Note: the PDK is modified. The flow below ran on IHP SG13G2 with a modified .lib file, in which the cells' delays, pin capacitances and power were randomly rescaled. The results are therefore not those of the original IHP SG13G2. The other PDK files (.lef, .gds, wire RC) are unchanged.

==> config.mk <==
export PLATFORM = ihp-sg13g2
export DESIGN_NAME = instr_fetch_stage
export DESIGN_NICKNAME = d
export VERILOG_FILES = /design/src/rtl/if_pkg.sv /design/src/rtl/if_skid_buf.sv /design/src/rtl/instr_fetch_stage.sv
export SDC_FILE = /design/constraint.sdc
export NUM_CORES = 1
export LEC_CHECK = 0
export BUFFER_PORTS_ARGS = -buffer_cell sg13g2_buf_2
export CORE_ASPECT_RATIO = 0.5
export CORE_MARGIN = 20
export CORE_UTILIZATION = 40
export DETAILED_ROUTE_END_ITERATION = 8
export GPL_ROUTABILITY_DRIVEN = 1
export LIB_FILES = /design/modified/sg13g2_stdcell_typ_1p20V_25C.lib
export PLACE_DENSITY = 0.76
export SYNTH_ARGS = -nofsm -noshare
export SYNTH_HDL_FRONTEND = slang
export SYNTH_SLANG_ARGS = --single-unit
==> constraint.sdc <==
create_clock -name clk -period 1.4 [get_ports clk]
set_input_delay 0.07 -clock clk [delete_from_list [all_inputs] [get_ports clk]]
set_output_delay 0.07 -clock clk [all_outputs]
set_load 0.01 [all_outputs]
==> src/rtl/if_pkg.sv <==
// ----------------------------------------------------------------------------
// if_pkg -- shared types, constants and helpers for the instruction-fetch stage.
//
// Contents:
//   state_t     : fetch control state {BOOT, RUN, REDIR}
//   PC_STEP     : byte distance between consecutive instructions
//   ALIGN_MASK  : low PC bits forced to zero on a redirect (word alignment)
//   sign_extend : sign-extends a value from a given bit position (up to 64 bits)
// ----------------------------------------------------------------------------
package if_pkg;

  typedef enum logic [1:0] {
    BOOT  = 2'b00,
    RUN   = 2'b01,
    REDIR = 2'b10
  } state_t;

  localparam int unsigned PC_STEP    = 32'd4;
  localparam logic [1:0]  ALIGN_MASK = 2'b11;

  // Replicates bit sign_pos into every bit above it; bits at and below
  // sign_pos pass through. Callers narrow the 64-bit result to their width.
  function automatic logic [63:0] sign_extend(input logic [63:0] value,
                                              input logic [5:0]  sign_pos);
    logic [63:0] upper;
    logic [63:0] result;
    upper = {64{1'b1}} << (7'(sign_pos) + 7'd1);
    if (value[sign_pos]) begin
      result = value | upper;
    end else begin
      result = value & ~upper;
    end
    return result;
  endfunction

endpackage

==> src/rtl/if_skid_buf.sv <==
// ----------------------------------------------------------------------------
// if_skid_buf -- one-entry holding register for a fetched {instr, pc} pair.
// Catches the word returning from memory while decode is stalled so that it
// is not lost.
//
// Ports:
//   clk, rst_n   : clock, asynchronous active-low reset
//   load         : capture load_instr/load_pc, entry becomes valid
//   drain        : entry consumed, becomes empty (load wins if both set)
//   clear        : invalidate entry (highest priority, used on redirect)
//   load_instr   : instruction word to capture
//   load_pc      : address of that instruction
//   valid        : entry holds a word
//   instr, pc    : stored word and its address
// ----------------------------------------------------------------------------
module if_skid_buf #(
  parameter int INSTR_W = 32,
  parameter int ADDR_W  = 32
) (
  input  logic               clk,
  input  logic               rst_n,
  input  logic               load,
  input  logic               drain,
  input  logic               clear,
  input  logic [INSTR_W-1:0] load_instr,
  input  logic [ADDR_W-1:0]  load_pc,
  output logic               valid,
  output logic [INSTR_W-1:0] instr,
  output logic [ADDR_W-1:0]  pc
);

  logic               valid_r;
  logic [INSTR_W-1:0] instr_r;
  logic [ADDR_W-1:0]  pc_r;

  // Entry storage: clear > load > drain > hold.
  always_ff @(posedge clk or negedge rst_n) begin
    if (!rst_n) begin
      valid_r <= 1'b0;
      instr_r <= {INSTR_W{1'b0}};
      pc_r    <= {ADDR_W{1'b0}};
    end else if (clear) begin
      valid_r <= 1'b0;
      instr_r <= {INSTR_W{1'b0}};
      pc_r    <= {ADDR_W{1'b0}};
    end else if (load) begin
      valid_r <= 1'b1;
      instr_r <= load_instr;
      pc_r    <= load_pc;
    end else if (drain) begin
      valid_r <= 1'b0;
    end else begin
      valid_r <= valid_r;
    end
  end

  assign valid = valid_r;
  assign instr = instr_r;
  assign pc    = pc_r;

endmodule

==> src/rtl/instr_fetch_stage.sv <==
// ----------------------------------------------------------------------------
// instr_fetch_stage -- instruction-fetch stage of a MIPS-style pipeline.
// Drives a synchronous 1-cycle-latency instruction memory and registers the
// returned word into the IF/ID pipeline register. Supports decode stall (with
// a one-entry skid buffer), and jump/branch redirect with flush.
//
// Optional feature: define FETCH_PERF_EN to add perf_fetch_cnt_o and
// perf_bubble_cnt_o saturating performance counters.
//
// Ports:
//   clk, rst_n          : clock (rising edge), asynchronous active-low reset
//   stall_i             : decode cannot accept; IF/ID holds
//   jump_i/jump_target_i     : jump redirect (wins over branch)
//   branch_i/branch_target_i : taken-branch redirect
//   imem_req_o/imem_addr_o   : memory read strobe and address (= PC)
//   imem_rdata_i        : read data, valid the cycle after the request
//   if_id_valid_o       : IF/ID holds a live instruction
//   if_id_instr_o       : fetched instruction
//   if_id_pc4_o         : instruction address + 4
//   if_id_imm_sext_o    : sign-extended instr[IMM_W-1:0]
//   pc_debug_o          : current PC register
//   perf_fetch_cnt_o    : (FETCH_PERF_EN) valid IF/ID loads
//   perf_bubble_cnt_o   : (FETCH_PERF_EN) unstalled edges leaving IF/ID empty
// ----------------------------------------------------------------------------
module instr_fetch_stage
  import if_pkg::*;
#(
  parameter int                ADDR_W   = 32,
  parameter int                INSTR_W  = 32,
  parameter int                IMM_W    = 16,
  parameter logic [ADDR_W-1:0] RESET_PC = {ADDR_W{1'b0}}
) (
  input  logic               clk,
  input  logic               rst_n,
  input  logic               stall_i,
  input  logic               jump_i,
  input  logic [ADDR_W-1:0]  jump_target_i,
  input  logic               branch_i,
  input  logic [ADDR_W-1:0]  branch_target_i,
  output logic               imem_req_o,
  output logic [ADDR_W-1:0]  imem_addr_o,
  input  logic [INSTR_W-1:0] imem_rdata_i,
  output logic               if_id_valid_o,
  output logic [INSTR_W-1:0] if_id_instr_o,
  output logic [ADDR_W-1:0]  if_id_pc4_o,
  output logic [INSTR_W-1:0] if_id_imm_sext_o,
`ifdef FETCH_PERF_EN
  output logic [31:0]        perf_fetch_cnt_o,
  output logic [31:0]        perf_bubble_cnt_o,
`endif
  output logic [ADDR_W-1:0]  pc_debug_o
);

  // Control state and PC
  state_t             state_r;
  state_t             state_nxt_s;
  logic [ADDR_W-1:0]  pc_r;
  logic [ADDR_W-1:0]  pc_nxt_s;

  // F2 tag: a request issued last cycle whose data is on imem_rdata_i now
  logic               f2_valid_r;
  logic [ADDR_W-1:0]  f2_pc_r;

  // IF/ID pipeline register
  logic               if_id_valid_r;
  logic [INSTR_W-1:0] if_id_instr_r;
  logic [ADDR_W-1:0]  if_id_pc4_r;
  logic [INSTR_W-1:0] if_id_imm_r;

  // Redirect / issue decode
  logic               redirect_s;
  logic [ADDR_W-1:0]  target_raw_s;
  logic [ADDR_W-1:0]  target_s;
  logic               issue_s;

  // IF/ID load path
  logic               ifid_load_s;
  logic               ifid_valid_nxt_s;
  logic [INSTR_W-1:0] ld_instr_s;
  logic [ADDR_W-1:0]  ld_pc_s;
  logic [INSTR_W-1:0] ld_imm_s;

  // Skid buffer controls and contents
  logic               skid_load_s;
  logic               skid_drain_s;
  logic               skid_clear_s;
  logic               skid_valid_s;
  logic [INSTR_W-1:0] skid_instr_s;
  logic [ADDR_W-1:0]  skid_pc_s;

  // Redirect target selection, request issue and next state/PC.
  always_comb begin
    redirect_s = jump_i | branch_i;
    if (jump_i) begin
      target_raw_s = jump_target_i;
    end else begin
      target_raw_s = branch_target_i;
    end
    target_s = target_raw_s & ~ADDR_W'(ALIGN_MASK);

    // REDIR issues at the target regardless of stall; a stall only takes
    // effect once back in RUN.
    issue_s     = 1'b0;
    state_nxt_s = state_r;
    case (state_r)
      BOOT: begin
        issue_s     = 1'b0;
        state_nxt_s = RUN;
      end
      RUN: begin
        issue_s     = ~redirect_s & ~stall_i;
        state_nxt_s = RUN;
      end
      REDIR: begin
        issue_s     = ~redirect_s;
        state_nxt_s = RUN;
      end
      default: begin
        issue_s     = 1'b0;
        state_nxt_s = BOOT;
      end
    endcase
    if (redirect_s) begin
      state_nxt_s = REDIR;
    end else begin
      state_nxt_s = state_nxt_s;
    end

    if (redirect_s) begin
      pc_nxt_s = target_s;
    end else if (issue_s) begin
      pc_nxt_s = pc_r + ADDR_W'(PC_STEP);
    end else begin
      pc_nxt_s = pc_r;
    end
  end

  // IF/ID source selection: skid first (it is older), then F2 data, else bubble.
  always_comb begin
    ifid_load_s      = 1'b0;
    ifid_valid_nxt_s = if_id_valid_r;
    ld_instr_s       = imem_rdata_i;
    ld_pc_s          = f2_pc_r;
    skid_load_s      = 1'b0;
    skid_drain_s     = 1'b0;
    skid_clear_s     = 1'b0;
    if (redirect_s) begin
      // Flush: in-flight F2 data and any skid word are discarded.
      ifid_valid_nxt_s = 1'b0;
      skid_clear_s     = 1'b1;
    end else if (stall_i) begin
      ifid_valid_nxt_s = if_id_valid_r;
      skid_load_s      = f2_valid_r;
    end else if (skid_valid_s) begin
      ifid_load_s      = 1'b1;
      ifid_valid_nxt_s = 1'b1;
      ld_instr_s       = skid_instr_s;
      ld_pc_s          = skid_pc_s;
      skid_drain_s     = 1'b1;
      skid_load_s      = f2_valid_r;
    end else if (f2_valid_r) begin
      ifid_load_s      = 1'b1;
      ifid_valid_nxt_s = 1'b1;
    end else begin
      ifid_valid_nxt_s = 1'b0;
    end
    ld_imm_s = INSTR_W'(sign_extend(64'(ld_instr_s), 6'(IMM_W - 1)));
  end

  if_skid_buf #(
    .INSTR_W (INSTR_W),
    .ADDR_W  (ADDR_W)
  ) u_skid (
    .clk        (clk),
    .rst_n      (rst_n),
    .load       (skid_load_s),
    .drain      (skid_drain_s),
    .clear      (skid_clear_s),
    .load_instr (imem_rdata_i),
    .load_pc    (f2_pc_r),
    .valid      (skid_valid_s),
    .instr      (skid_instr_s),
    .pc         (skid_pc_s)
  );

  // FSM state, PC and F2 tag.
  always_ff @(posedge clk or negedge rst_n) begin
    if (!rst_n) begin
      state_r    <= BOOT;
      pc_r       <= RESET_PC;
      f2_valid_r <= 1'b0;
      f2_pc_r    <= {ADDR_W{1'b0}};
    end else begin
      state_r    <= state_nxt_s;
      pc_r       <= pc_nxt_s;
      f2_valid_r <= issue_s;
      if (issue_s) begin
        f2_pc_r <= pc_r;
      end else begin
        f2_pc_r <= f2_pc_r;
      end
    end
  end

  // IF/ID pipeline register.
  always_ff @(posedge clk or negedge rst_n) begin
    if (!rst_n) begin
      if_id_valid_r <= 1'b0;
      if_id_instr_r <= {INSTR_W{1'b0}};
      if_id_pc4_r   <= {ADDR_W{1'b0}};
      if_id_imm_r   <= {INSTR_W{1'b0}};
    end else begin
      if_id_valid_r <= ifid_valid_nxt_s;
      if (ifid_load_s) begin
        if_id_instr_r <= ld_instr_s;
        if_id_pc4_r   <= ld_pc_s + ADDR_W'(PC_STEP);
        if_id_imm_r   <= ld_imm_s;
      end else begin
        if_id_instr_r <= if_id_instr_r;
      end
    end
  end

`ifdef FETCH_PERF_EN
  logic [31:0] perf_fetch_r;
  logic [31:0] perf_bubble_r;

  // Saturating fetch / bubble counters.
  always_ff @(posedge clk or negedge rst_n) begin
    if (!rst_n) begin
      perf_fetch_r  <= 32'd0;
      perf_bubble_r <= 32'd0;
    end else begin
      if (ifid_load_s && (perf_fetch_r != 32'hFFFF_FFFF)) begin
        perf_fetch_r <= perf_fetch_r + 32'd1;
      end else begin
        perf_fetch_r <= perf_fetch_r;
      end
      if (!stall_i && !ifid_valid_nxt_s && (perf_bubble_r != 32'hFFFF_FFFF)) begin
        perf_bubble_r <= perf_bubble_r + 32'd1;
      end else begin
        perf_bubble_r <= perf_bubble_r;
      end
    end
  end

  assign perf_fetch_cnt_o  = perf_fetch_r;
  assign perf_bubble_cnt_o = perf_bubble_r;
`endif

  // The request strobe must drop in the same cycle stall_i or a redirect
  // arrives, so it is decoded from registered state plus those inputs.
  assign imem_req_o       = issue_s;
  assign imem_addr_o      = pc_r;
  assign if_id_valid_o    = if_id_valid_r;
  assign if_id_instr_o    = if_id_instr_r;
  assign if_id_pc4_o      = if_id_pc4_r;
  assign if_id_imm_sext_o = if_id_imm_r;
  assign pc_debug_o       = pc_r;

endmodule
==> ihp-sg13g2_excerpts/config.mk <==
# From ihp-sg13g2/config.mk (excerpt)
# A value set with ?= is a default, which the design's own settings replace.
export DONT_USE_CELLS += \
sg13g2_lgcp_1 \
sg13g2_sighold \
sg13g2_slgcp_1 \
sg13g2_dfrbp_2
export MIN_ROUTING_LAYER    ?= Metal2
export MAX_ROUTING_LAYER    ?= Metal5
==> ihp-sg13g2_excerpts/tech.lef <==
# From ihp-sg13g2/lef/sg13g2_tech.lef (excerpt)
LAYER Metal1
  TYPE ROUTING ;
  DIRECTION HORIZONTAL ;
  PITCH 0.42 ;
  WIDTH 0.16 ;
END Metal1
LAYER Metal2
  TYPE ROUTING ;
  DIRECTION VERTICAL ;
  PITCH 0.48 ;
  WIDTH 0.20 ;
END Metal2
LAYER Metal3
  TYPE ROUTING ;
  DIRECTION HORIZONTAL ;
  PITCH 0.42 ;
  WIDTH 0.20 ;
END Metal3
LAYER Metal4
  TYPE ROUTING ;
  DIRECTION VERTICAL ;
  PITCH 0.48 ;
  WIDTH 0.20 ;
END Metal4
LAYER Metal5
  TYPE ROUTING ;
  DIRECTION HORIZONTAL ;
  PITCH 0.42 ;
  WIDTH 0.20 ;
END Metal5
# From ihp-sg13g2/lef/sg13g2_stdcell.lef (excerpt)
SITE CoreSite
  CLASS CORE ;
  SIZE 0.48 BY 3.78 ;
END CoreSite
==> ihp-sg13g2_excerpts/setRC.tcl <==
# From ihp-sg13g2/setRC.tcl (excerpt)
# kohm/um and pF/um, for estimates until the routed wires are extracted.
set_layer_rc -layer Metal2 -resistance 2.53519E-03 -capacitance 1.69121E-04
set_layer_rc -layer Metal3 -resistance 1.54329E-03 -capacitance 1.82832E-04
set_layer_rc -layer Metal4 -resistance 6.31424E-04 -capacitance 1.66454E-04
set_layer_rc -layer Metal5 -resistance 6.84051E-04 -capacitance 8.57431E-05
set_wire_rc -signal -resistance 2.07259E-03 -capacitance 1.73072E-04
set_wire_rc -clock -resistance 2.48603E-03 -capacitance 1.44812E-04
==> ihp-sg13g2_excerpts/modified/cells.lib <==
/* modified .lib: these are not the original PDK's values */
/* An excerpt, not the whole library; the values are the modified ones that the flow read. It holds,
   for a selection of cell families, the type with the most total area after synthesis of run 1.
   Some cells of the worst setup path after synthesis of run 1 are included. Some of that path's
   arcs have their delay table, with only the index points near the path's slews and loads. Of an
   arc's conditions, only those that set its delay on the path are kept. The other tables are
   samples, cut to their first index points. Everything else is left out. */
/* /design/modified/sg13g2_stdcell_typ_1p20V_25C.lib (modified) */
library (sg13g2_stdcell_typ_1p20V_25C) {
  delay_model : table_lookup;
  capacitive_load_unit (1,pf);
  leakage_power_unit : "1pW";
  time_unit : "1ns";
  voltage_unit : "1V";
  nom_voltage : 1.2;
  lu_table_template (TIMING_DELAY_7x7ds1) {
    variable_1 : input_net_transition;
    variable_2 : total_output_net_capacitance;
  }
  power_lut_template (passive_POWER_7x1ds1) {
    variable_1 : input_transition_time;
  }
  cell (sg13g2_buf_1) {
    area : 7.2576;
    cell_leakage_power : 232.769;
    pin (X) {
      direction : "output";
      function : "A";
      max_capacitance : 0.3;
      timing () {
        related_pin : "A";
        timing_sense : positive_unate;
        timing_type : combinational;
        cell_rise (TIMING_DELAY_7x7ds1) {
          index_1 ("0.0186, 0.0966");
          index_2 ("0.001, 0.0234, 0.039");
          values ( \
            "0.0387667, 0.0899457, 0.123935", \
            "0.06472, 0.116398, 0.150443" \
          );
        }
      }
    }
    pin (A) {
      direction : "input";
      capacitance : 0.00244446;
    }
  }
  cell (sg13g2_dfrbpq_1) {
    area : 48.9888;
    cell_leakage_power : 673.881;
    pin (Q) {
      direction : "output";
      function : "IQ";
      max_capacitance : 0.3;
      timing () {
        related_pin : "CLK";
        timing_sense : non_unate;
        timing_type : rising_edge;
        cell_rise (TIMING_DELAY_7x7ds1) {
          index_1 ("0.0186, 0.0966");
          index_2 ("0.001, 0.0234, 0.039");
          values ( \
            "0.218837, 0.310178, 0.370821", \
            "0.271436, 0.363583, 0.424388" \
          );
        }
      }
    }
    pin (CLK) {
      direction : "input";
      capacitance : 0.00279738;
      internal_power () {
        rise_power (passive_POWER_7x1ds1) {
          index_1 ("0.0186, 0.0966");
          values ( \
            "0.00905838, 0.00874161" \
          );
        }
      }
    }
    pin (D) {
      direction : "input";
      capacitance : 0.00143382;
    }
    pin (RESET_B) {
      direction : "input";
      capacitance : 0.00513753;
    }
    ff (IQ,IQN) {
      clear : "RESET_B'";
      clocked_on : "CLK";
      next_state : "D";
    }
  }
  cell (sg13g2_mux2_1) {
    area : 18.144;
    cell_leakage_power : 507.458;
    pin (X) {
      direction : "output";
      function : "(!S*A0)+(S*A1)";
      max_capacitance : 0.3;
      timing () {
        related_pin : "A0";
        timing_sense : positive_unate;
        timing_type : combinational;
        cell_rise (TIMING_DELAY_7x7ds1) {
          index_1 ("0.0186, 0.0966");
          index_2 ("0.001, 0.0234, 0.039");
          values ( \
            "0.0668757, 0.126655, 0.16423", \
            "0.0969375, 0.156998, 0.194655" \
          );
        }
      }
    }
    pin (A0) {
      direction : "input";
      capacitance : 0.00280836;
    }
    pin (A1) {
      direction : "input";
      capacitance : 0.00291346;
    }
    pin (S) {
      direction : "input";
      capacitance : 0.00510081;
    }
  }
  cell (sg13g2_nand2_1) {
    area : 7.2576;
    cell_leakage_power : 220.988;
    pin (Y) {
      direction : "output";
      function : "!(A*B)";
      max_capacitance : 0.3;
    }
    pin (A) {
      direction : "input";
      capacitance : 0.00308795;
    }
    pin (B) {
      direction : "input";
      capacitance : 0.00318659;
    }
  }
  cell (sg13g2_nand4_1) {
    area : 10.8864;
    pin (Y) {
      direction : "output";
      function : "!(A*B*C*D)";
      max_capacitance : 0.3;
      timing () {
        related_pin : "C";
        timing_sense : negative_unate;
        timing_type : combinational;
        cell_fall (TIMING_DELAY_7x7ds1) {
          index_1 ("0.0966, 0.174, 0.3294");
          index_2 ("0.001, 0.0234");
          values ( \
            "0.107985, 0.295715", \
            "0.126446, 0.322565", \
            "0.153714, 0.370791" \
          );
        }
      }
    }
    pin (A) {
      direction : "input";
      capacitance : 0.003072;
    }
    pin (B) {
      direction : "input";
      capacitance : 0.00322106;
    }
    pin (C) {
      direction : "input";
      capacitance : 0.0032411;
    }
    pin (D) {
      direction : "input";
      capacitance : 0.00320929;
    }
  }
  cell (sg13g2_xor2_1) {
    area : 14.5152;
    pin (X) {
      direction : "output";
      function : "(A^B)";
      max_capacitance : 0.3;
      timing () {
        related_pin : "B";
        timing_sense : positive_unate;
        timing_type : combinational;
        when : "!A";
        cell_fall (TIMING_DELAY_7x7ds1) {
          index_1 ("0.0186, 0.0966, 0.174");
          index_2 ("0.001, 0.0234");
          values ( \
            "0.110921, 0.19437", \
            "0.153684, 0.239112", \
            "0.182803, 0.27038" \
          );
        }
      }
    }
    pin (A) {
      direction : "input";
      capacitance : 0.00637725;
    }
    pin (B) {
      direction : "input";
      capacitance : 0.00570053;
    }
  }
}
The following results are with the modified .lib, not the original.
**Use of the excerpt's cells after synthesis of run 1**

Cells by type:

| library cell | count | area of all instances (µm²) |
|---|---|---|
| dfrbpq_1 | 189 | 9258.9 |
| mux2_1 | 142 | 2576.4 |
| nand2_1 | 196 | 1422.5 |
| buf_1 | 127 | 921.7 |
| xor2_1 | 18 | 261.3 |
| nand4_1 | 17 | 185.1 |
| types not in the excerpt (30) | 369 | 3753.9 |
| all cells | 1058 | 18379.8 |

**Worst setup path after synthesis of run 1, arc by arc**

OpenSTA, ideal clock, no wires.

- Kind: register to register
- Launch clock arrival: 0.0000 ns

Arc by arc:

| library cell | timing arc | edge in and out | slew at the input (ns) | fanout | output load (pF) | cell delay (ns) | output arrival (ns) |
|---|---|---|---|---|---|---|---|
| dfrbpq_1 | CLK to Q | rise to rise | 0.0000 | 6 | 0.0284 | 0.3168 | 0.3168 |
| nand4_1 | C to Y | rise to fall | 0.1722 | 3 | 0.0144 | 0.2432 | 0.5600 |
| nor4_2 | B to Y | fall to rise | 0.2097 | 6 | 0.0197 | 0.2484 | 0.8084 |
| and3_2 | B to X | rise to rise | 0.2146 | 3 | 0.0123 | 0.2382 | 1.0466 |
| nand3_1 | C to Y | rise to fall | 0.0619 | 1 | 0.0056 | 0.1029 | 1.1495 |
| xor2_1 | B to X | fall to fall | 0.0938 | 1 | 0.0040 | 0.1638 | 1.3133 |
| o21ai_1 | A2 to Y | fall to rise | 0.0854 | 1 | 0.0014 | 0.0789 | 1.3922 |

- Data arrival time: 1.3922 ns
- Required time: 1.2217 ns
- Setup slack: -0.1705 ns

The following results are with the modified .lib, not the original.
==> flow_summary.html, run 1 <==
<table>
<tr><th>Metric</th><th>Value</th></tr>
<tr><th colspan="2">Outcome</th></tr>
<tr><td>Run status</td><td>complete, but fails checks</td></tr>
<tr><td>Failing checks</td><td>max-fanout violations, negative setup slack</td></tr>
<tr><th colspan="2">Setup path</th></tr>
<tr><td>Required time of the critical path</td><td>1.46 ns</td></tr>
<tr><td>Cells along the critical path</td><td>and4_1 -&gt; and4_1 -&gt; a22oi_1 -&gt; buf_4 -&gt; buf_2 -&gt; buf_8 -&gt; nor3_2 -&gt; xnor2_1 -&gt; mux2_1</td></tr>
<tr><td>Worst path slowest cell</td><td>sg13g2_dfrbpq_1</td></tr>
<tr><td>Worst Path Class, Setup</td><td>flop to flop</td></tr>
<tr><td>Dominant cell type by count on the critical path</td><td>sg13g2_and4_1</td></tr>
<tr><td>R2R cell count</td><td>9</td></tr>
<tr><td>Kind of end point of the critical path</td><td>flop</td></tr>
<tr><td>WP data arrival</td><td>1.53 ns</td></tr>
<tr><td>Largest stage delay, worst path</td><td>0.26 ns</td></tr>
<tr><td>Element type at the critical path start</td><td>flop</td></tr>
<tr><td>Highest fanout seen on the critical path</td><td>3</td></tr>
<tr><th colspan="2">Synthesis</th></tr>
<tr><td>Syn avg cell area</td><td>17.4 um^2</td></tr>
<tr><td>Count of different cell masters after synthesis</td><td>36</td></tr>
<tr><td>Combined area of all synthesized cells</td><td>0.0184 mm^2</td></tr>
<tr><td>Yosys reg bits</td><td>189</td></tr>
<tr><td>Warnings, synthesis</td><td>1</td></tr>
<tr><td>Synthesized instance count</td><td>1,058</td></tr>
<tr><td>Seq/Total Area, Yosys</td><td>0.504</td></tr>
<tr><th colspan="2">Pwr</th></tr>
<tr><td>Leakage power figure</td><td>about 2400 nW</td></tr>
<tr><td>Power, Total</td><td>0.0197 W</td></tr>
<tr><td>P per Cell Area</td><td>812 mW/mm^2</td></tr>
<tr><td>Peak supply drop</td><td>0.0169 V</td></tr>
<tr><th colspan="2">Routing</th></tr>
<tr><td>Overall via count from detail_route</td><td>just over 9,000</td></tr>
<tr><td>WL final</td><td>45,400 um</td></tr>
<tr><td>Metal2 WL</td><td>27,100 um</td></tr>
<tr><td>Amount of wire on Metal3 after detailed routing</td><td>16,500 um</td></tr>
<tr><td>Drc violations</td><td>0</td></tr>
<tr><td>Metal4 wire len</td><td>around 1800 um</td></tr>
<tr><td>Number of detailed-route iterations in the first pass</td><td>7</td></tr>
<tr><td>Wire length per cell</td><td>30.5 um</td></tr>
<tr><td>Per-cell via count in the routed design</td><td>6.13</td></tr>
<tr><td>DRC violation total after the first TritonRoute iteration</td><td>510</td></tr>
<tr><td>Antenna-violating nets left</td><td>0</td></tr>
<tr><th colspan="2">Floorplan</th></tr>
<tr><td>Horiz. Die Dim</td><td>343 um</td></tr>
<tr><td>Die H</td><td>192 um</td></tr>
<tr><td>Cell row count</td><td>39</td></tr>
<tr><td>DIE AREA</td><td>~0.066 mm^2</td></tr>
<tr><td>Well-Tap Cells</td><td>0</td></tr>
<tr><td>Top-Level Pins</td><td>263</td></tr>
<tr><td>Effective utilization at floorplan</td><td>0.412</td></tr>
<tr><td>Area inside the core boundary</td><td>0.0447 mm^2</td></tr>
<tr><th colspan="2">Global routing</th></tr>
<tr><td>Wire length of the first global-routing pass</td><td>67,500 um</td></tr>
<tr><td>Pin count of the biggest net entering global routing</td><td>17</td></tr>
<tr><td>Number of antenna violations at the first check in global routing</td><td>0</td></tr>
<tr><td>Vias in the first global route</td><td>9,045</td></tr>
<tr><td>Gr ovfl total</td><td>0</td></tr>
<tr><td>Overall Global Routing Usage</td><td>0.0878</td></tr>
<tr><th colspan="2">Clock tree</th></tr>
<tr><td>Clock edge transition at the registers on the reported setup and hold paths</td><td>0.02 ns</td></tr>
<tr><td>Cts bufs inserted</td><td>49</td></tr>
<tr><td>Largest buffer count on any clock path</td><td>3</td></tr>
<tr><td>Total number of clock tree sinks</td><td>approximately 190</td></tr>
<tr><td>CTS HTree Levels</td><td>5</td></tr>
<tr><td>Cell chosen for the clock root</td><td>sg13g2_buf_16</td></tr>
<tr><td>TritonCTS clock tree</td><td>done</td></tr>
<tr><td>Clock latency of the later-clocked register in the worst-skew pair</td><td>around 0.22 ns</td></tr>
<tr><th colspan="2">Placed design</th></tr>
<tr><td>Total placed instance area</td><td>0.0215 mm^2</td></tr>
<tr><td>Dpl hpwl</td><td>35,300 um</td></tr>
<tr><td>RD Place Congestion</td><td>0.502</td></tr>
<tr><td>Number of buffers added on ports</td><td>252</td></tr>
<tr><th colspan="2">Finish</th></tr>
<tr><td>Area growth from synthesis to layout</td><td>31.8%</td></tr>
<tr><td>Count of filler cells inserted in the layout</td><td>2,329</td></tr>
<tr><td>Final net count</td><td>1,586</td></tr>
<tr><td>Fraction of final layout cells with drive strength greater than 1</td><td>0.268</td></tr>
<tr><td>Final Util</td><td>0.542</td></tr>
<tr><td>Most used cells in the layout excluding fill and tap cells</td><td>sg13g2_buf_2, sg13g2_buf_1, sg13g2_nand2_1</td></tr>
<tr><td>Most common cell after layout, fill and taps aside</td><td>sg13g2_buf_2</td></tr>
<tr><td>Final standard cell area without fillers</td><td>0.0242 mm^2</td></tr>
<tr><td># diodes</td><td>0</td></tr>
<tr><th colspan="2">Hold path</th></tr>
<tr><td>Worst min-delay path category</td><td>primary input to flop</td></tr>
<tr><td>Worst hold stages</td><td>3</td></tr>
<tr><th colspan="2">Timing</th></tr>
<tr><td>Final-report setup violation count</td><td>19</td></tr>
<tr><td>Relative slew margins</td><td>0.892</td></tr>
<tr><td>Max-fanout violation count</td><td>1</td></tr>
<tr><td>Max Transition Viols Final</td><td>0</td></tr>
<tr><td>Unrepaired setup endpoints after global routing</td><td>yes</td></tr>
<tr><td>Pin slew with the least headroom to its limit</td><td>0.270 ns</td></tr>
<tr><td>Crit path setup slack, layout</td><td>-0.0740 ns</td></tr>
<tr><td>Worst clock skew</td><td>0.00353 ns</td></tr>
<tr><td>Period utilisation layout</td><td>1.05</td></tr>
<tr><td>Achievable Freq</td><td>0.678 GHz</td></tr>
<tr><td>Time the worst path needs with I/O delays and setup</td><td>around 1.5 ns</td></tr>
<tr><td>Number of hold violations in the final report</td><td>0</td></tr>
<tr><th colspan="2">Run</th></tr>
<tr><td>Max-capacitance violation count</td><td>0</td></tr>
</table>
==> routing by layer <==
layer	part of all wire	track usage	up-vias
Metal1	-	-	4568
Metal2	0.60	0.248	4304
Metal3	0.36	0.115	256
Metal4	0.039	0.00335	3
Metal5	0.00064	0	-
==> cell usage after synthesis, drive strengths merged <==
cell,number,area (um^2)
tielo,1,7.26
a21o,2,25.4
a22oi,3,32.5
nand2b,2,18.1
nand3b,2,25.4
or3,1,12.7
nand2,196,1420
dfrbpq,189,9260
nand4,17,185
nor2,25,185
buf,148,1160
nand3,30,272
nor2b,10,90.7
a221oi,8,116
xnor2,41,595
or2,6,54.4
nor3,15,151
nor4,11,152
and2,5,45.4
mux2,143,2600
o21ai,57,517
and3,12,152
inv,17,92.5
a21oi,90,822
and4,8,116
or4,1,14.5
xor2,18,261
==> final cells by class <==
| class | count | area (um^2) | share of cell area |
|---|---|---|---|
| Clock buffer | 56 | 2280 | 0.0941 |
| Multi-Input combinational cell | 703 | 8050 | 0.332 |
| Inverter | 17 | 92.5 | 0.00382 |
| Tie cell | 6 | 43.5 | 0.00180 |
| Timing Repair Buffer | 519 | 4470 | 0.185 |
| Sequential cell | 189 | 9290 | 0.384 |
==> critical path, delay by kind of cell, from the launching register on <==
| family | cells | cell delay [ns] |
|---|---|---|
| xor gates and xnor gates | 1 | 0.16 |
| buffers and inverters | 3 | 0.21 |
| muxes | 1 | 0.11 |
| and+or+nand+nor | 3 | 0.49 |
| DFF | 1 | 0.26 |
| AOI/OAI and AO/OA | 1 | 0.09 |
==> per-stage QoR <==
stage	setup TNS (ns)	std cells	hold slack, ns	worst slack, ns
after floorplan	-0.336	1063	0.186	-0.0885
after global placement	-0.0433	1404	0.249	-0.0148
after detailed placement	-0.341	1404	0.245	-0.0715
after CTS	-0.291	1473	0.000624	-0.0567
after global routing	-2.79	1490	0.00418	-0.139
final	-0.613	1490	0.0184	-0.0740
==> flip-flops by register name, indices dropped and copies added (netlist names) <==
register / count
f2_pc_r: 30
f2_valid_r: 1
if_id_instr_o: 32
if_id_pc4_o: 30
if_id_valid_o: 1
imem_addr_o: 30
state_r: 2
u_skid.instr: 32
u_skid.pc: 30
u_skid.valid: 1
==> cell families after synthesis <==
family	after synthesis	share of synthesized area
multiplexers	143	0.141
flip-flops	189	0.504
other	1	0.000395
AO/OA/AOI/OAI	160	0.0823
buffers and inverters	165	0.0680
XOR/XNOR	59	0.0466
AND/OR/NAND/NOR	341	0.158
==> timing repair <==
action / 4_1_cts / 5_1_grt
setup buffers: 12 / 19
hold buffers: 2 / 1
resized for setup: 12 / 35
endpoints found under the hold margin: 2 / 1
pin swaps: 22 / 43
endpoints found under the setup margin: 22 / 49
==> final timing paths <==
path,start,endpoint,slack (ns)
setup / recovery,u_skid.pc[5],if_id_pc4_o[24],-0.07
hold / removal,jump_target_i[6],imem_addr_o[6],0.02
setup reg to reg,u_skid.pc[5],if_id_pc4_o[24],-0.07
hold reg to reg,if_id_pc4_o[25],if_id_pc4_o[25],0.37
max in group asynchronous,rst_n,imem_addr_o[14],0.77
min in group asynchronous,rst_n,if_id_instr_o[9],0.12
==> report_power, final <==
group          switching (W)  internal, W  total, W
Combinational        0.00147      0.00150   0.00298
Clock                0.00205      0.00737   0.00942
Sequential          0.000359      0.00690   0.00726
Total                0.00389       0.0158    0.0197
(Power assumes the default switching activity.)
==> inputs of run 2 (changes only) <==
--- a/config.mk
+++ b/config.mk
@@ -5,14 +5,15 @@
 export SDC_FILE = /design/constraint.sdc
 export NUM_CORES = 1
 export LEC_CHECK = 0
+export ABC_AREA = 1
 export BUFFER_PORTS_ARGS = -buffer_cell sg13g2_buf_2
 export CORE_ASPECT_RATIO = 0.5
-export CORE_MARGIN = 20
 export CORE_UTILIZATION = 40
 export DETAILED_ROUTE_END_ITERATION = 8
 export GPL_ROUTABILITY_DRIVEN = 1
 export LIB_FILES = /design/modified/sg13g2_stdcell_typ_1p20V_25C.lib
-export PLACE_DENSITY = 0.76
+export PLACE_DENSITY = 0.77
+export SLEW_MARGIN = 40
 export SYNTH_ARGS = -nofsm -noshare
 export SYNTH_HDL_FRONTEND = slang
 export SYNTH_SLANG_ARGS = --single-unit
The following results are with the modified .lib, not the original.
==> run 2 against run 1 <==
The flow still finishes with violations (max-fanout violations, negative setup slack). Die area fell by 8.5%. Maximum frequency fell by 45%. Critical endpoint is now if_id_pc4_o[31]. Clock skew rose by 0.016 ns. Largest cell class unchanged. Sequential power fell by 2%.
==> flow_summary.html, run 2 <==
<table>
<tr><th>Metric</th><th>Value</th></tr>
<tr><th colspan="2">Synthesis</th></tr>
<tr><td>Synthesized instance count</td><td>1,181 (was 1,058)</td></tr>
<tr><td>Combinational family with the most area after synthesis</td><td>compound AO/OA/AOI/OAI gates (was simple AND/OR/NAND/NOR gates)</td></tr>
<tr><td>Library cell with the largest summed area after synthesis</td><td>sg13g2_dfrbpq_1 (unchanged)</td></tr>
<tr><td>Leading register cell type out of synthesis</td><td>sg13g2_dfrbpq_1 (unchanged)</td></tr>
<tr><td>Most frequently used cell type in the post-synthesis netlist</td><td>sg13g2_nand2_1 (unchanged)</td></tr>
<tr><td>XOR/XNOR Fraction of Synth Area</td><td>0.0117 (was 0.0466)</td></tr>
<tr><td>Simple-gate share of the synthesized area</td><td>0.162 (was 0.158)</td></tr>
<tr><td>Proportion of synthesized area in mux cells</td><td>0.0115 (was 0.141)</td></tr>
<tr><td>Area share of the leading cell type in the synthesized netlist</td><td>0.533 (was 0.504)</td></tr>
<tr><td>Count of different cell masters after synthesis</td><td>25 (was 36)</td></tr>
<tr><td>Area fraction in compound gates after synthesis</td><td>0.167 (was 0.0823)</td></tr>
<tr><td>Yosys reg bits</td><td>189 (unchanged)</td></tr>
<tr><td>Warnings, synthesis</td><td>1 (unchanged)</td></tr>
<tr><td>Combined area of all synthesized cells</td><td>0.0174 mm^2 (was 0.0184 mm^2)</td></tr>
<tr><td>Syn avg cell area</td><td>14.7 um^2 (was 17.4 um^2)</td></tr>
<tr><td>Seq/Total Area, Yosys</td><td>0.533 (was 0.504)</td></tr>
<tr><td>Largest cells by area after synthesis</td><td>sg13g2_dfrbpq_1, sg13g2_nand2_1, sg13g2_o21ai_1 (was sg13g2_dfrbpq_1, sg13g2_mux2_1, sg13g2_nand2_1)</td></tr>
<tr><td>Cell types with the highest counts after synthesis</td><td>sg13g2_nand2_1, sg13g2_dfrbpq_1, sg13g2_inv_1 (was sg13g2_nand2_1, sg13g2_dfrbpq_1, sg13g2_mux2_1)</td></tr>
<tr><th colspan="2">Finish</th></tr>
<tr><td>Area growth from synthesis to layout</td><td>39.4% (was 31.8%)</td></tr>
<tr><td>Post-route insts no fill</td><td>1,711 (was 1,490)</td></tr>
<tr><td>Count of filler cells inserted in the layout</td><td>2,199 (was 2,329)</td></tr>
<tr><td>Most common cell after layout, fill and taps aside</td><td>sg13g2_buf_2 (unchanged)</td></tr>
<tr><td>Most used cells in the layout excluding fill and tap cells</td><td>sg13g2_buf_2, sg13g2_buf_1, sg13g2_nand2_1 (unchanged)</td></tr>
<tr><td>Final Util</td><td>0.573 (was 0.542)</td></tr>
<tr><td># diodes</td><td>0 (unchanged)</td></tr>
<tr><td>Final net count</td><td>1,810 (was 1,586)</td></tr>
<tr><td>Fraction of final layout cells with drive strength greater than 1</td><td>0.276 (was 0.268)</td></tr>
<tr><th colspan="2">Setup path</th></tr>
<tr><td>Element type at the critical path start</td><td>flop (unchanged)</td></tr>
<tr><td>Setup slack on the worst flop-to-flop path</td><td>-1.28 ns (was -0.07 ns)</td></tr>
<tr><td>Kind of end point of the critical path</td><td>flop (unchanged)</td></tr>
<tr><td>WP data arrival</td><td>2.73 ns (was 1.53 ns)</td></tr>
<tr><td>Worst Path Class, Setup</td><td>flop to flop (unchanged)</td></tr>
<tr><td>Dominant cell type by count on the critical path</td><td>sg13g2_buf_2 (was sg13g2_and4_1)</td></tr>
<tr><td>Crit path buffers/inverters</td><td>7 (was 3)</td></tr>
<tr><td>Required time of the critical path</td><td>1.45 ns (was 1.46 ns)</td></tr>
<tr><td>Worst path slowest cell</td><td>sg13g2_dfrbpq_1 (unchanged)</td></tr>
<tr><td>Worst path top cell family by delay</td><td>simple AND/OR/NAND/NOR gates (unchanged)</td></tr>
<tr><td>Largest stage delay, worst path</td><td>0.24 ns (was 0.26 ns)</td></tr>
<tr><td>Highest fanout seen on the critical path</td><td>8 (was 3)</td></tr>
<tr><th colspan="2">Global routing</th></tr>
<tr><td>Vias in the first global route</td><td>9,407 (was 9,045)</td></tr>
<tr><td>Pin count of the biggest net entering global routing</td><td>17 (unchanged)</td></tr>
<tr><td>Overall Global Routing Usage</td><td>0.0903 (was 0.0878)</td></tr>
<tr><td>Global routing usage on Metal4</td><td>0.00142 (was 0.00335)</td></tr>
<tr><td>Wire length of the first global-routing pass</td><td>64,600 um (was 67,500 um)</td></tr>
<tr><td>Gr ovfl total</td><td>0 (unchanged)</td></tr>
<tr><td>Top Usage Layer GRT</td><td>Metal2 (unchanged)</td></tr>
<tr><td>Metal2 Track Usage GR</td><td>0.251 (was 0.248)</td></tr>
<tr><td>Global Route Metal3 Usage</td><td>0.122 (was 0.115)</td></tr>
<tr><td>Number of antenna violations at the first check in global routing</td><td>0 (unchanged)</td></tr>
<tr><th colspan="2">Clock tree</th></tr>
<tr><td>Cts bufs inserted</td><td>49 (unchanged)</td></tr>
<tr><td>Largest buffer count on any clock path</td><td>3 (unchanged)</td></tr>
<tr><td>CTS HTree Levels</td><td>5 (unchanged)</td></tr>
<tr><td>Clock edge transition at the registers on the reported setup and hold paths</td><td>0.02 ns (about the same)</td></tr>
<tr><td>TritonCTS clock tree</td><td>done (unchanged)</td></tr>
<tr><td>Clock latency of the later-clocked register in the worst-skew pair</td><td>0.23 ns (was 0.22 ns)</td></tr>
<tr><td>Cell chosen for the clock root</td><td>sg13g2_buf_16 (unchanged)</td></tr>
<tr><td>Hold bufs inserted after CTS</td><td>0 (was 2)</td></tr>
<tr><td>Total number of clock tree sinks</td><td>189 (unchanged)</td></tr>
<tr><th colspan="2">Timing</th></tr>
<tr><td>Crit path setup slack, layout</td><td>-1.28 ns (was -0.0740 ns)</td></tr>
<tr><td>Number of hold violations in the final report</td><td>0 (unchanged)</td></tr>
<tr><td>Achievable Freq</td><td>0.373 GHz (was 0.678 GHz)</td></tr>
<tr><td>Pin slew with the least headroom to its limit</td><td>0.250 ns (was 0.270 ns)</td></tr>
<tr><td>Unrepaired setup endpoints after global routing</td><td>yes (unchanged)</td></tr>
<tr><td>Time the worst path needs with I/O delays and setup</td><td>2.68 ns (was 1.47 ns)</td></tr>
<tr><td>Relative slew margins</td><td>0.900 (was 0.892)</td></tr>
<tr><td>Max Transition Viols Final</td><td>0 (unchanged)</td></tr>
<tr><td>Final-report setup violation count</td><td>52 (was 19)</td></tr>
<tr><td>Period utilisation layout</td><td>1.92 (was 1.05)</td></tr>
<tr><td>Worst clock skew</td><td>0.0196 ns (was 0.00353 ns)</td></tr>
<tr><td>Max-fanout violation count</td><td>1 (unchanged)</td></tr>
<tr><th colspan="2">Routing</th></tr>
<tr><td>Per-cell via count in the routed design</td><td>5.55 (was 6.13)</td></tr>
<tr><td>Antenna-violating nets left</td><td>0 (unchanged)</td></tr>
<tr><td>WL final</td><td>42,300 um (was 45,400 um)</td></tr>
<tr><td>Overall via count from detail_route</td><td>9,503 (was 9,131)</td></tr>
<tr><td>Wire length per cell</td><td>24.7 um (was 30.5 um)</td></tr>
<tr><td>Amount of wire on Metal3 after detailed routing</td><td>15,300 um (was 16,500 um)</td></tr>
<tr><td>Drc violations</td><td>0 (unchanged)</td></tr>
<tr><td>Metal4 wire len</td><td>1470 um (was 1760 um)</td></tr>
<tr><td>Metal2 WL</td><td>25,600 um (was 27,100 um)</td></tr>
<tr><td>Number of detailed-route iterations in the first pass</td><td>5 (was 7)</td></tr>
<tr><td>DRC violation total after the first TritonRoute iteration</td><td>592 (was 510)</td></tr>
<tr><th colspan="2">Pwr</th></tr>
<tr><td>Leakage power figure</td><td>2150 nW (was 2370 nW)</td></tr>
<tr><td>P per Cell Area</td><td>807 mW/mm^2 (was 812 mW/mm^2)</td></tr>
<tr><td>Peak supply drop</td><td>0.0212 V (was 0.0169 V)</td></tr>
<tr><th colspan="2">Floorplan</th></tr>
<tr><td>Horiz. Die Dim</td><td>330 um (was 343 um)</td></tr>
<tr><td>Die H</td><td>182 um (was 192 um)</td></tr>
<tr><td>Cell row count</td><td>38 (was 39)</td></tr>
<tr><td>Top-Level Pins</td><td>263 (unchanged)</td></tr>
<tr><td>Well-Tap Cells</td><td>0 (unchanged)</td></tr>
<tr><td>DIE AREA</td><td>0.0601 mm^2 (was 0.0657 mm^2)</td></tr>
<tr><td>Area inside the core boundary</td><td>0.0423 mm^2 (was 0.0447 mm^2)</td></tr>
<tr><td>Effective utilization at floorplan</td><td>0.411 (was 0.412)</td></tr>
<tr><th colspan="2">Outcome</th></tr>
<tr><td>Failing checks</td><td>max-fanout violations, negative setup slack (unchanged)</td></tr>
<tr><td>Run status</td><td>complete, but fails checks (unchanged)</td></tr>
<tr><th colspan="2">Placed design</th></tr>
<tr><td>RD Place Congestion</td><td>0.510 (was 0.502)</td></tr>
<tr><td>Dpl hpwl</td><td>32,300 um (was 35,300 um)</td></tr>
<tr><td>Number of buffers added on ports</td><td>252 (unchanged)</td></tr>
<tr><td>Inst Count DP</td><td>1,624 (was 1,404)</td></tr>
<tr><th colspan="2">Hold path</th></tr>
<tr><td>Worst min-delay path category</td><td>primary input to flop (unchanged)</td></tr>
<tr><th colspan="2">Run</th></tr>
<tr><td>Max-capacitance violation count</td><td>0 (unchanged)</td></tr>
</table>
==> run 2: cell count changes after synthesis, sizes merged, moves of 18 or more <==
cell   delta
xnor2    -27
xor2     -18
a22oi    +32
o21ai    +96
nor2     +22
a21oi    +21
mux2    -132
nand2    +27
inv     +159
==> run 2: timing repair <==
action                     4_1_cts  5_1_grt
setup buffers                   24       24
pin swaps                        6       35
setup endpoints to repair       58       72
resized for setup               27       55
hold endpoints to repair         0        0
==> run 2: area by class of cell <==
class	count	area, um^2	area share
clock buffer	53	2260	0.0932
inverter	176	973	0.0402
tie	6	43.5	0.00180
sequential	189	9260	0.383
multi-input combinational	682	6340	0.262
timing repair buffer	605	5340	0.221
==> run 2: cells by family after synthesis <==
family,count (synthesis)
AND/OR/NAND/NOR,349
XOR/XNOR,14
AO/OA/AOI/OAI,308
flip-flops,189
buffers and inverters,309
other,1
multiplexers,11
==> run 2: through the flow <==
stage	setup TNS, ns	worst slack, ns	power, W	area, um^2	hold WS (ns)
4_1_cts	-28.72	-1.15	0.0195	24000	0.0100
5_1_grt	-42.87	-1.53	0.0201	24200	0.00459
2_1_floorplan	-38.45	-1.46	0.00844	17500	0.192
3_3_place_gp	-30.11	-1.02	0.0101	21400	0.254
6_report	-32.45	-1.28	0.0195	24200	0.0329
3_5_place_dp	-36.24	-1.12	0.0101	21400	0.253
==> run 2: power breakdown <==
group | switching [W] | total, W | internal, W
Sequential | 0.000317 | 0.00712 | 0.00680
Combinational | 0.00159 | 0.00307 | 0.00148
Clock | 0.00202 | 0.00934 | 0.00733
==> run 2: path summary, 6_finish.rpt <==
path                            cells after the start                to             from
max in group asynchronous                           4  if_id_instr_o[6]            rst_n
worst max register to register                     25   if_id_pc4_o[31]     u_skid.valid
worst max-delay path                               25   if_id_pc4_o[31]     u_skid.valid
worst min register to register                      2   u_skid.instr[3]  u_skid.instr[3]
min in group asynchronous                           2        f2_pc_r[2]            rst_n
worst min-delay path                                3   u_skid.instr[2]  imem_rdata_i[2]
==> run 2: per-layer routing <==
| layer | up-vias | part of all wire |
|---|---|---|
| Metal1 | 4971 | - |
| Metal4 | 0 | 0.035 |
| Metal5 | - | 0 |
| Metal2 | 4298 | 0.60 |
| Metal3 | 234 | 0.36 |
==> run 2: worst register-to-register path, stage by stage (launching register included) <==
cell and delay, ns:
sg13g2_dfrbpq_1 0.24, sg13g2_inv_1 0.05, sg13g2_nor2_2 0.06, sg13g2_nand2_2 0.15
sg13g2_nand2_2 0.07, sg13g2_nand2_2 0.06, sg13g2_nor2_2 0.07, sg13g2_nand4_1 0.10
sg13g2_buf_2 0.08, sg13g2_nor3_2 0.09, sg13g2_nand4_1 0.16, sg13g2_buf_2 0.10
sg13g2_nor3_2 0.07, sg13g2_nand4_1 0.14, sg13g2_buf_2 0.09, sg13g2_nor3_2 0.07
sg13g2_nand4_1 0.13, sg13g2_buf_2 0.09, sg13g2_nor3_2 0.08, sg13g2_nand3_1 0.16
sg13g2_nor3_2 0.10, sg13g2_buf_2 0.09, sg13g2_buf_2 0.06, sg13g2_nand3_1 0.08
sg13g2_nand3_1 0.07, sg13g2_nand2_1 0.05
==> inputs of run 3 (changes only) <==
--- a/config.mk
+++ b/config.mk
@@ -7,12 +7,12 @@
 export LEC_CHECK = 0
 export ABC_AREA = 1
 export BUFFER_PORTS_ARGS = -buffer_cell sg13g2_buf_2
-export CORE_ASPECT_RATIO = 0.5
+export CORE_ASPECT_RATIO = 1.75
 export CORE_UTILIZATION = 40
 export DETAILED_ROUTE_END_ITERATION = 8
 export GPL_ROUTABILITY_DRIVEN = 1
 export LIB_FILES = /design/modified/sg13g2_stdcell_typ_1p20V_25C.lib
-export PLACE_DENSITY = 0.77
+export PLACE_DENSITY = 0.68
 export SLEW_MARGIN = 40
 export SYNTH_ARGS = -nofsm -noshare
 export SYNTH_HDL_FRONTEND = slang
The following results are with the modified .lib, not the original.
==> run 3 against run 2 <==
The flow still finishes with violations (max-fanout violations, negative setup slack). Total power decreased by 15%. Core utilization fell by 1.2 points. Setup slack gained 0.083 ns.
==> flow_summary.html, run 3 (synthesis results as in run 2) <==
<table>
<tr><th>Metric</th><th>Value</th></tr>
<tr><th colspan="2">Setup path</th></tr>
<tr><td>Largest stage delay, worst path</td><td>0.26 ns (was 0.24 ns)</td></tr>
<tr><td>Worst path slowest cell</td><td>sg13g2_dfrbpq_2 (was sg13g2_dfrbpq_1)</td></tr>
<tr><td>R2R cell count</td><td>29 (was 25)</td></tr>
<tr><td>Highest fanout seen on the critical path</td><td>3 (was 8)</td></tr>
<tr><td>Number of cells on the critical path</td><td>29 (was 25)</td></tr>
<tr><td>Crit path buffers/inverters</td><td>6 (was 7)</td></tr>
<tr><td>WP data arrival</td><td>2.72 ns (was 2.73 ns)</td></tr>
<tr><td>Element type at the critical path start</td><td>flop (unchanged)</td></tr>
<tr><td>End of the critical path</td><td>imem_addr_o[30] (was if_id_pc4_o[31])</td></tr>
<tr><td>Dominant cell type by count on the critical path</td><td>sg13g2_nand2_2 (was sg13g2_buf_2)</td></tr>
<tr><td>Terminus of the critical flop-to-flop path</td><td>imem_addr_o[30] (was if_id_pc4_o[31])</td></tr>
<tr><td>Crit path from</td><td>imem_addr_o[2] (was u_skid.valid)</td></tr>
<tr><td>Setup slack on the worst flop-to-flop path</td><td>-1.20 ns (was -1.28 ns)</td></tr>
<tr><td>Required time of the critical path</td><td>1.52 ns (was 1.45 ns)</td></tr>
<tr><td>Worst path top cell family by delay</td><td>simple AND/OR/NAND/NOR gates (unchanged)</td></tr>
<tr><td>Worst Path Class, Setup</td><td>flop to flop (unchanged)</td></tr>
<tr><td>Worst reg2reg path startpoint</td><td>imem_addr_o[2] (was u_skid.valid)</td></tr>
<tr><td>Kind of end point of the critical path</td><td>flop (unchanged)</td></tr>
<tr><th colspan="2">Global routing</th></tr>
<tr><td>Gr ovfl total</td><td>0 (unchanged)</td></tr>
<tr><td>Vias in the first global route</td><td>9,346 (was 9,407)</td></tr>
<tr><td>Overall Global Routing Usage</td><td>0.0849 (was 0.0903)</td></tr>
<tr><td>Number of antenna violations at the first check in global routing</td><td>0 (unchanged)</td></tr>
<tr><td>Pin count of the biggest net entering global routing</td><td>17 (unchanged)</td></tr>
<tr><td>Wire length of the first global-routing pass</td><td>60,100 um (was 64,600 um)</td></tr>
<tr><th colspan="2">Timing</th></tr>
<tr><td>Worst clock skew</td><td>0.00789 ns (was 0.0196 ns)</td></tr>
<tr><td>Max-fanout violation count</td><td>1 (unchanged)</td></tr>
<tr><td>Max Transition Viols Final</td><td>0 (unchanged)</td></tr>
<tr><td>Number of hold violations in the final report</td><td>0 (unchanged)</td></tr>
<tr><td>Relative slew margins</td><td>0.915 (was 0.900)</td></tr>
<tr><td>Accumulated negative setup slack</td><td>-31.56 ns (was -32.45 ns)</td></tr>
<tr><td>Period utilisation layout</td><td>1.86 (was 1.92)</td></tr>
<tr><td>Crit path setup slack, layout</td><td>-1.20 ns (was -1.28 ns)</td></tr>
<tr><td>Pin slew with the least headroom to its limit</td><td>0.213 ns (was 0.250 ns)</td></tr>
<tr><td>Final-report setup violation count</td><td>47 (was 52)</td></tr>
<tr><td>Unrepaired setup endpoints after global routing</td><td>yes (unchanged)</td></tr>
<tr><td>Achievable Freq</td><td>0.385 GHz (was 0.373 GHz)</td></tr>
<tr><td>Time the worst path needs with I/O delays and setup</td><td>2.60 ns (was 2.68 ns)</td></tr>
<tr><th colspan="2">Finish</th></tr>
<tr><td>Area growth from synthesis to layout</td><td>37.8% (was 39.4%)</td></tr>
<tr><td>Final standard cell area without fillers</td><td>0.0239 mm^2 (was 0.0242 mm^2)</td></tr>
<tr><td># diodes</td><td>0 (unchanged)</td></tr>
<tr><td>Final net count</td><td>1,848 (was 1,810)</td></tr>
<tr><td>Fraction of final layout cells with drive strength greater than 1</td><td>0.262 (was 0.276)</td></tr>
<tr><td>Count of filler cells inserted in the layout</td><td>2,340 (was 2,199)</td></tr>
<tr><td>Most used cells in the layout excluding fill and tap cells</td><td>sg13g2_buf_2, sg13g2_buf_1, sg13g2_nand2_1 (unchanged)</td></tr>
<tr><td>Most common cell after layout, fill and taps aside</td><td>sg13g2_buf_2 (unchanged)</td></tr>
<tr><th colspan="2">Pwr</th></tr>
<tr><td>P per Cell Area</td><td>697 mW/mm^2 (was 807 mW/mm^2)</td></tr>
<tr><td>Peak supply drop</td><td>0.0114 V (was 0.0212 V)</td></tr>
<tr><td>Leakage power figure</td><td>2170 nW (was 2150 nW)</td></tr>
<tr><th colspan="2">Clock tree</th></tr>
<tr><td>TritonCTS clock tree</td><td>done (unchanged)</td></tr>
<tr><td>Largest buffer count on any clock path</td><td>3 (unchanged)</td></tr>
<tr><td>Cts bufs inserted</td><td>49 (unchanged)</td></tr>
<tr><td>Cell chosen for the clock root</td><td>sg13g2_buf_8 (was sg13g2_buf_16)</td></tr>
<tr><td>Total number of clock tree sinks</td><td>189 (unchanged)</td></tr>
<tr><td>CTS HTree Levels</td><td>5 (unchanged)</td></tr>
<tr><td>Clock latency of the later-clocked register in the worst-skew pair</td><td>0.29 ns (was 0.23 ns)</td></tr>
<tr><td>Clock edge transition at the registers on the reported setup and hold paths</td><td>0.02 ns (about the same)</td></tr>
<tr><th colspan="2">Routing</th></tr>
<tr><td>Number of detailed-route iterations in the first pass</td><td>5 (unchanged)</td></tr>
<tr><td>Per-cell via count in the routed design</td><td>5.24 (was 5.55)</td></tr>
<tr><td>Antenna-violating nets left</td><td>0 (unchanged)</td></tr>
<tr><td>DRC violation total after the first TritonRoute iteration</td><td>453 (was 592)</td></tr>
<tr><td>Overall via count from detail_route</td><td>9,172 (was 9,503)</td></tr>
<tr><td>Drc violations</td><td>0 (unchanged)</td></tr>
<tr><td>Wire length per cell</td><td>22.1 um (was 24.7 um)</td></tr>
<tr><td>Metal2 WL</td><td>20,900 um (was 25,600 um)</td></tr>
<tr><td>Metal4 wire len</td><td>1020 um (was 1470 um)</td></tr>
<tr><td>WL final</td><td>38,700 um (was 42,300 um)</td></tr>
<tr><td>Amount of wire on Metal3 after detailed routing</td><td>16,700 um (was 15,300 um)</td></tr>
<tr><th colspan="2">Floorplan</th></tr>
<tr><td>Area inside the core boundary</td><td>0.0427 mm^2 (was 0.0423 mm^2)</td></tr>
<tr><td>Top-Level Pins</td><td>263 (unchanged)</td></tr>
<tr><td>DIE AREA</td><td>0.0598 mm^2 (was 0.0601 mm^2)</td></tr>
<tr><td>Cell row count</td><td>72 (was 38)</td></tr>
<tr><td>Horiz. Die Dim</td><td>193 um (was 330 um)</td></tr>
<tr><td>Well-Tap Cells</td><td>0 (unchanged)</td></tr>
<tr><td>Die H</td><td>311 um (was 182 um)</td></tr>
<tr><td>Effective utilization at floorplan</td><td>0.407 (was 0.411)</td></tr>
<tr><th colspan="2">Placed design</th></tr>
<tr><td>Number of buffers added on ports</td><td>252 (unchanged)</td></tr>
<tr><td>RD Place Congestion</td><td>0.549 (was 0.510)</td></tr>
<tr><td>Dpl hpwl</td><td>29,700 um (was 32,300 um)</td></tr>
<tr><td>Total placed instance area</td><td>0.0212 mm^2 (was 0.0214 mm^2)</td></tr>
<tr><th colspan="2">Outcome</th></tr>
<tr><td>Run status</td><td>complete, but fails checks (unchanged)</td></tr>
<tr><td>Failing checks</td><td>max-fanout violations, negative setup slack (unchanged)</td></tr>
<tr><th colspan="2">Hold path</th></tr>
<tr><td>Worst min-delay path category</td><td>primary input to flop (unchanged)</td></tr>
<tr><th colspan="2">Run</th></tr>
<tr><td>Max-capacitance violation count</td><td>0 (unchanged)</td></tr>
</table>
run 3: changes by cell type in the layout (fill, tap and decap cells not counted), moves of 3 or more:
cell,before,now
sg13g2_buf_2,310,302
sg13g2_buf_1,268,281
sg13g2_buf_4,15,20
sg13g2_a21oi_1,100,104
sg13g2_nor3_2,14,11
sg13g2_dlygate4sd3_1,0,35
sg13g2_nor3_1,3,6
sg13g2_buf_16,50,16
sg13g2_a21oi_2,11,7
sg13g2_buf_8,15,42
run 3: worst min-delay path, delay by kind of cell:
family          cells  cell delay [ns]
compound gates      2             0.16
buf+inv             1             0.05
run 3: final cells by class:
cell class                 instances  area (um^2)  area share
tie                                6         43.5     0.00182
inverter                         176          974      0.0407
multi-input combinational        682         6310       0.263
sequential                       189         9260       0.387
timing repair buffer             643         5820       0.243
clock buffer                      53         1540      0.0642
run 3: metrics by stage:
| step | hold slack, ns | worst slack (ns) | total power (W) | cells | utilization |
|---|---|---|---|---|---|
| after detailed placement | 0.259 | -1.11 | 0.0100 | 1613 | 0.497 |
| final | 0.0463 | -1.20 | 0.0167 | 1749 | 0.561 |
| after global placement | 0.257 | -1.07 | 0.00997 | 1613 | 0.497 |
| after global routing | 0.0228 | -1.43 | 0.0174 | 1749 | 0.561 |
| after floorplan | 0.192 | -1.46 | 0.00844 | 1186 | - |
| after CTS | 0.0231 | -1.12 | 0.0168 | 1772 | 0.559 |
run 3: how the worst min path moves through the flow:
stage	endpoint	cells after the start	startpoint	slack [ns]
floorplan	u_skid.instr[31]	2	imem_rdata_i[31]	0.19
global placement	u_skid.instr[24]	3	imem_rdata_i[24]	0.26
detailed placement	imem_addr_o[8]	3	branch_target_i[8]	0.26
CTS	imem_addr_o[3]	3	jump_target_i[3]	0.02
global route	imem_addr_o[3]	3	jump_target_i[3]	0.02
finish	imem_addr_o[3]	3	jump_target_i[3]	0.05
run 3: timing repair:
action / in CTS / in global routing
setup endpoints to repair: 51 / 75
gates resized for setup: 24 / 61
cloned: 0 / 0
hold endpoints to repair: 65 / 0
pin swaps: 14 / 29
setup buffers: 73 / 33
hold buffers: 35 / 0
run 3: power by group:
| group | internal (W) | switching (W) | total [W] |
|---|---|---|---|
| sequential | 0.00680 | 0.000287 | 0.00708 |
| combinational | 0.00152 | 0.00151 | 0.00303 |
| clock | 0.00491 | 0.00167 | 0.00658 |
| total | 0.0132 | 0.00347 | 0.0167 |
run 3: per-layer routing:
layer / share of wire / global-route usage / vias to the layer above
Metal1: - / - / 5054
Metal2: 0.54 / 0.215 / 3960
Metal3: 0.43 / 0.130 / 158
Metal4: 0.026 / 0.00108 / 0
Metal5: 0 / 0 / -
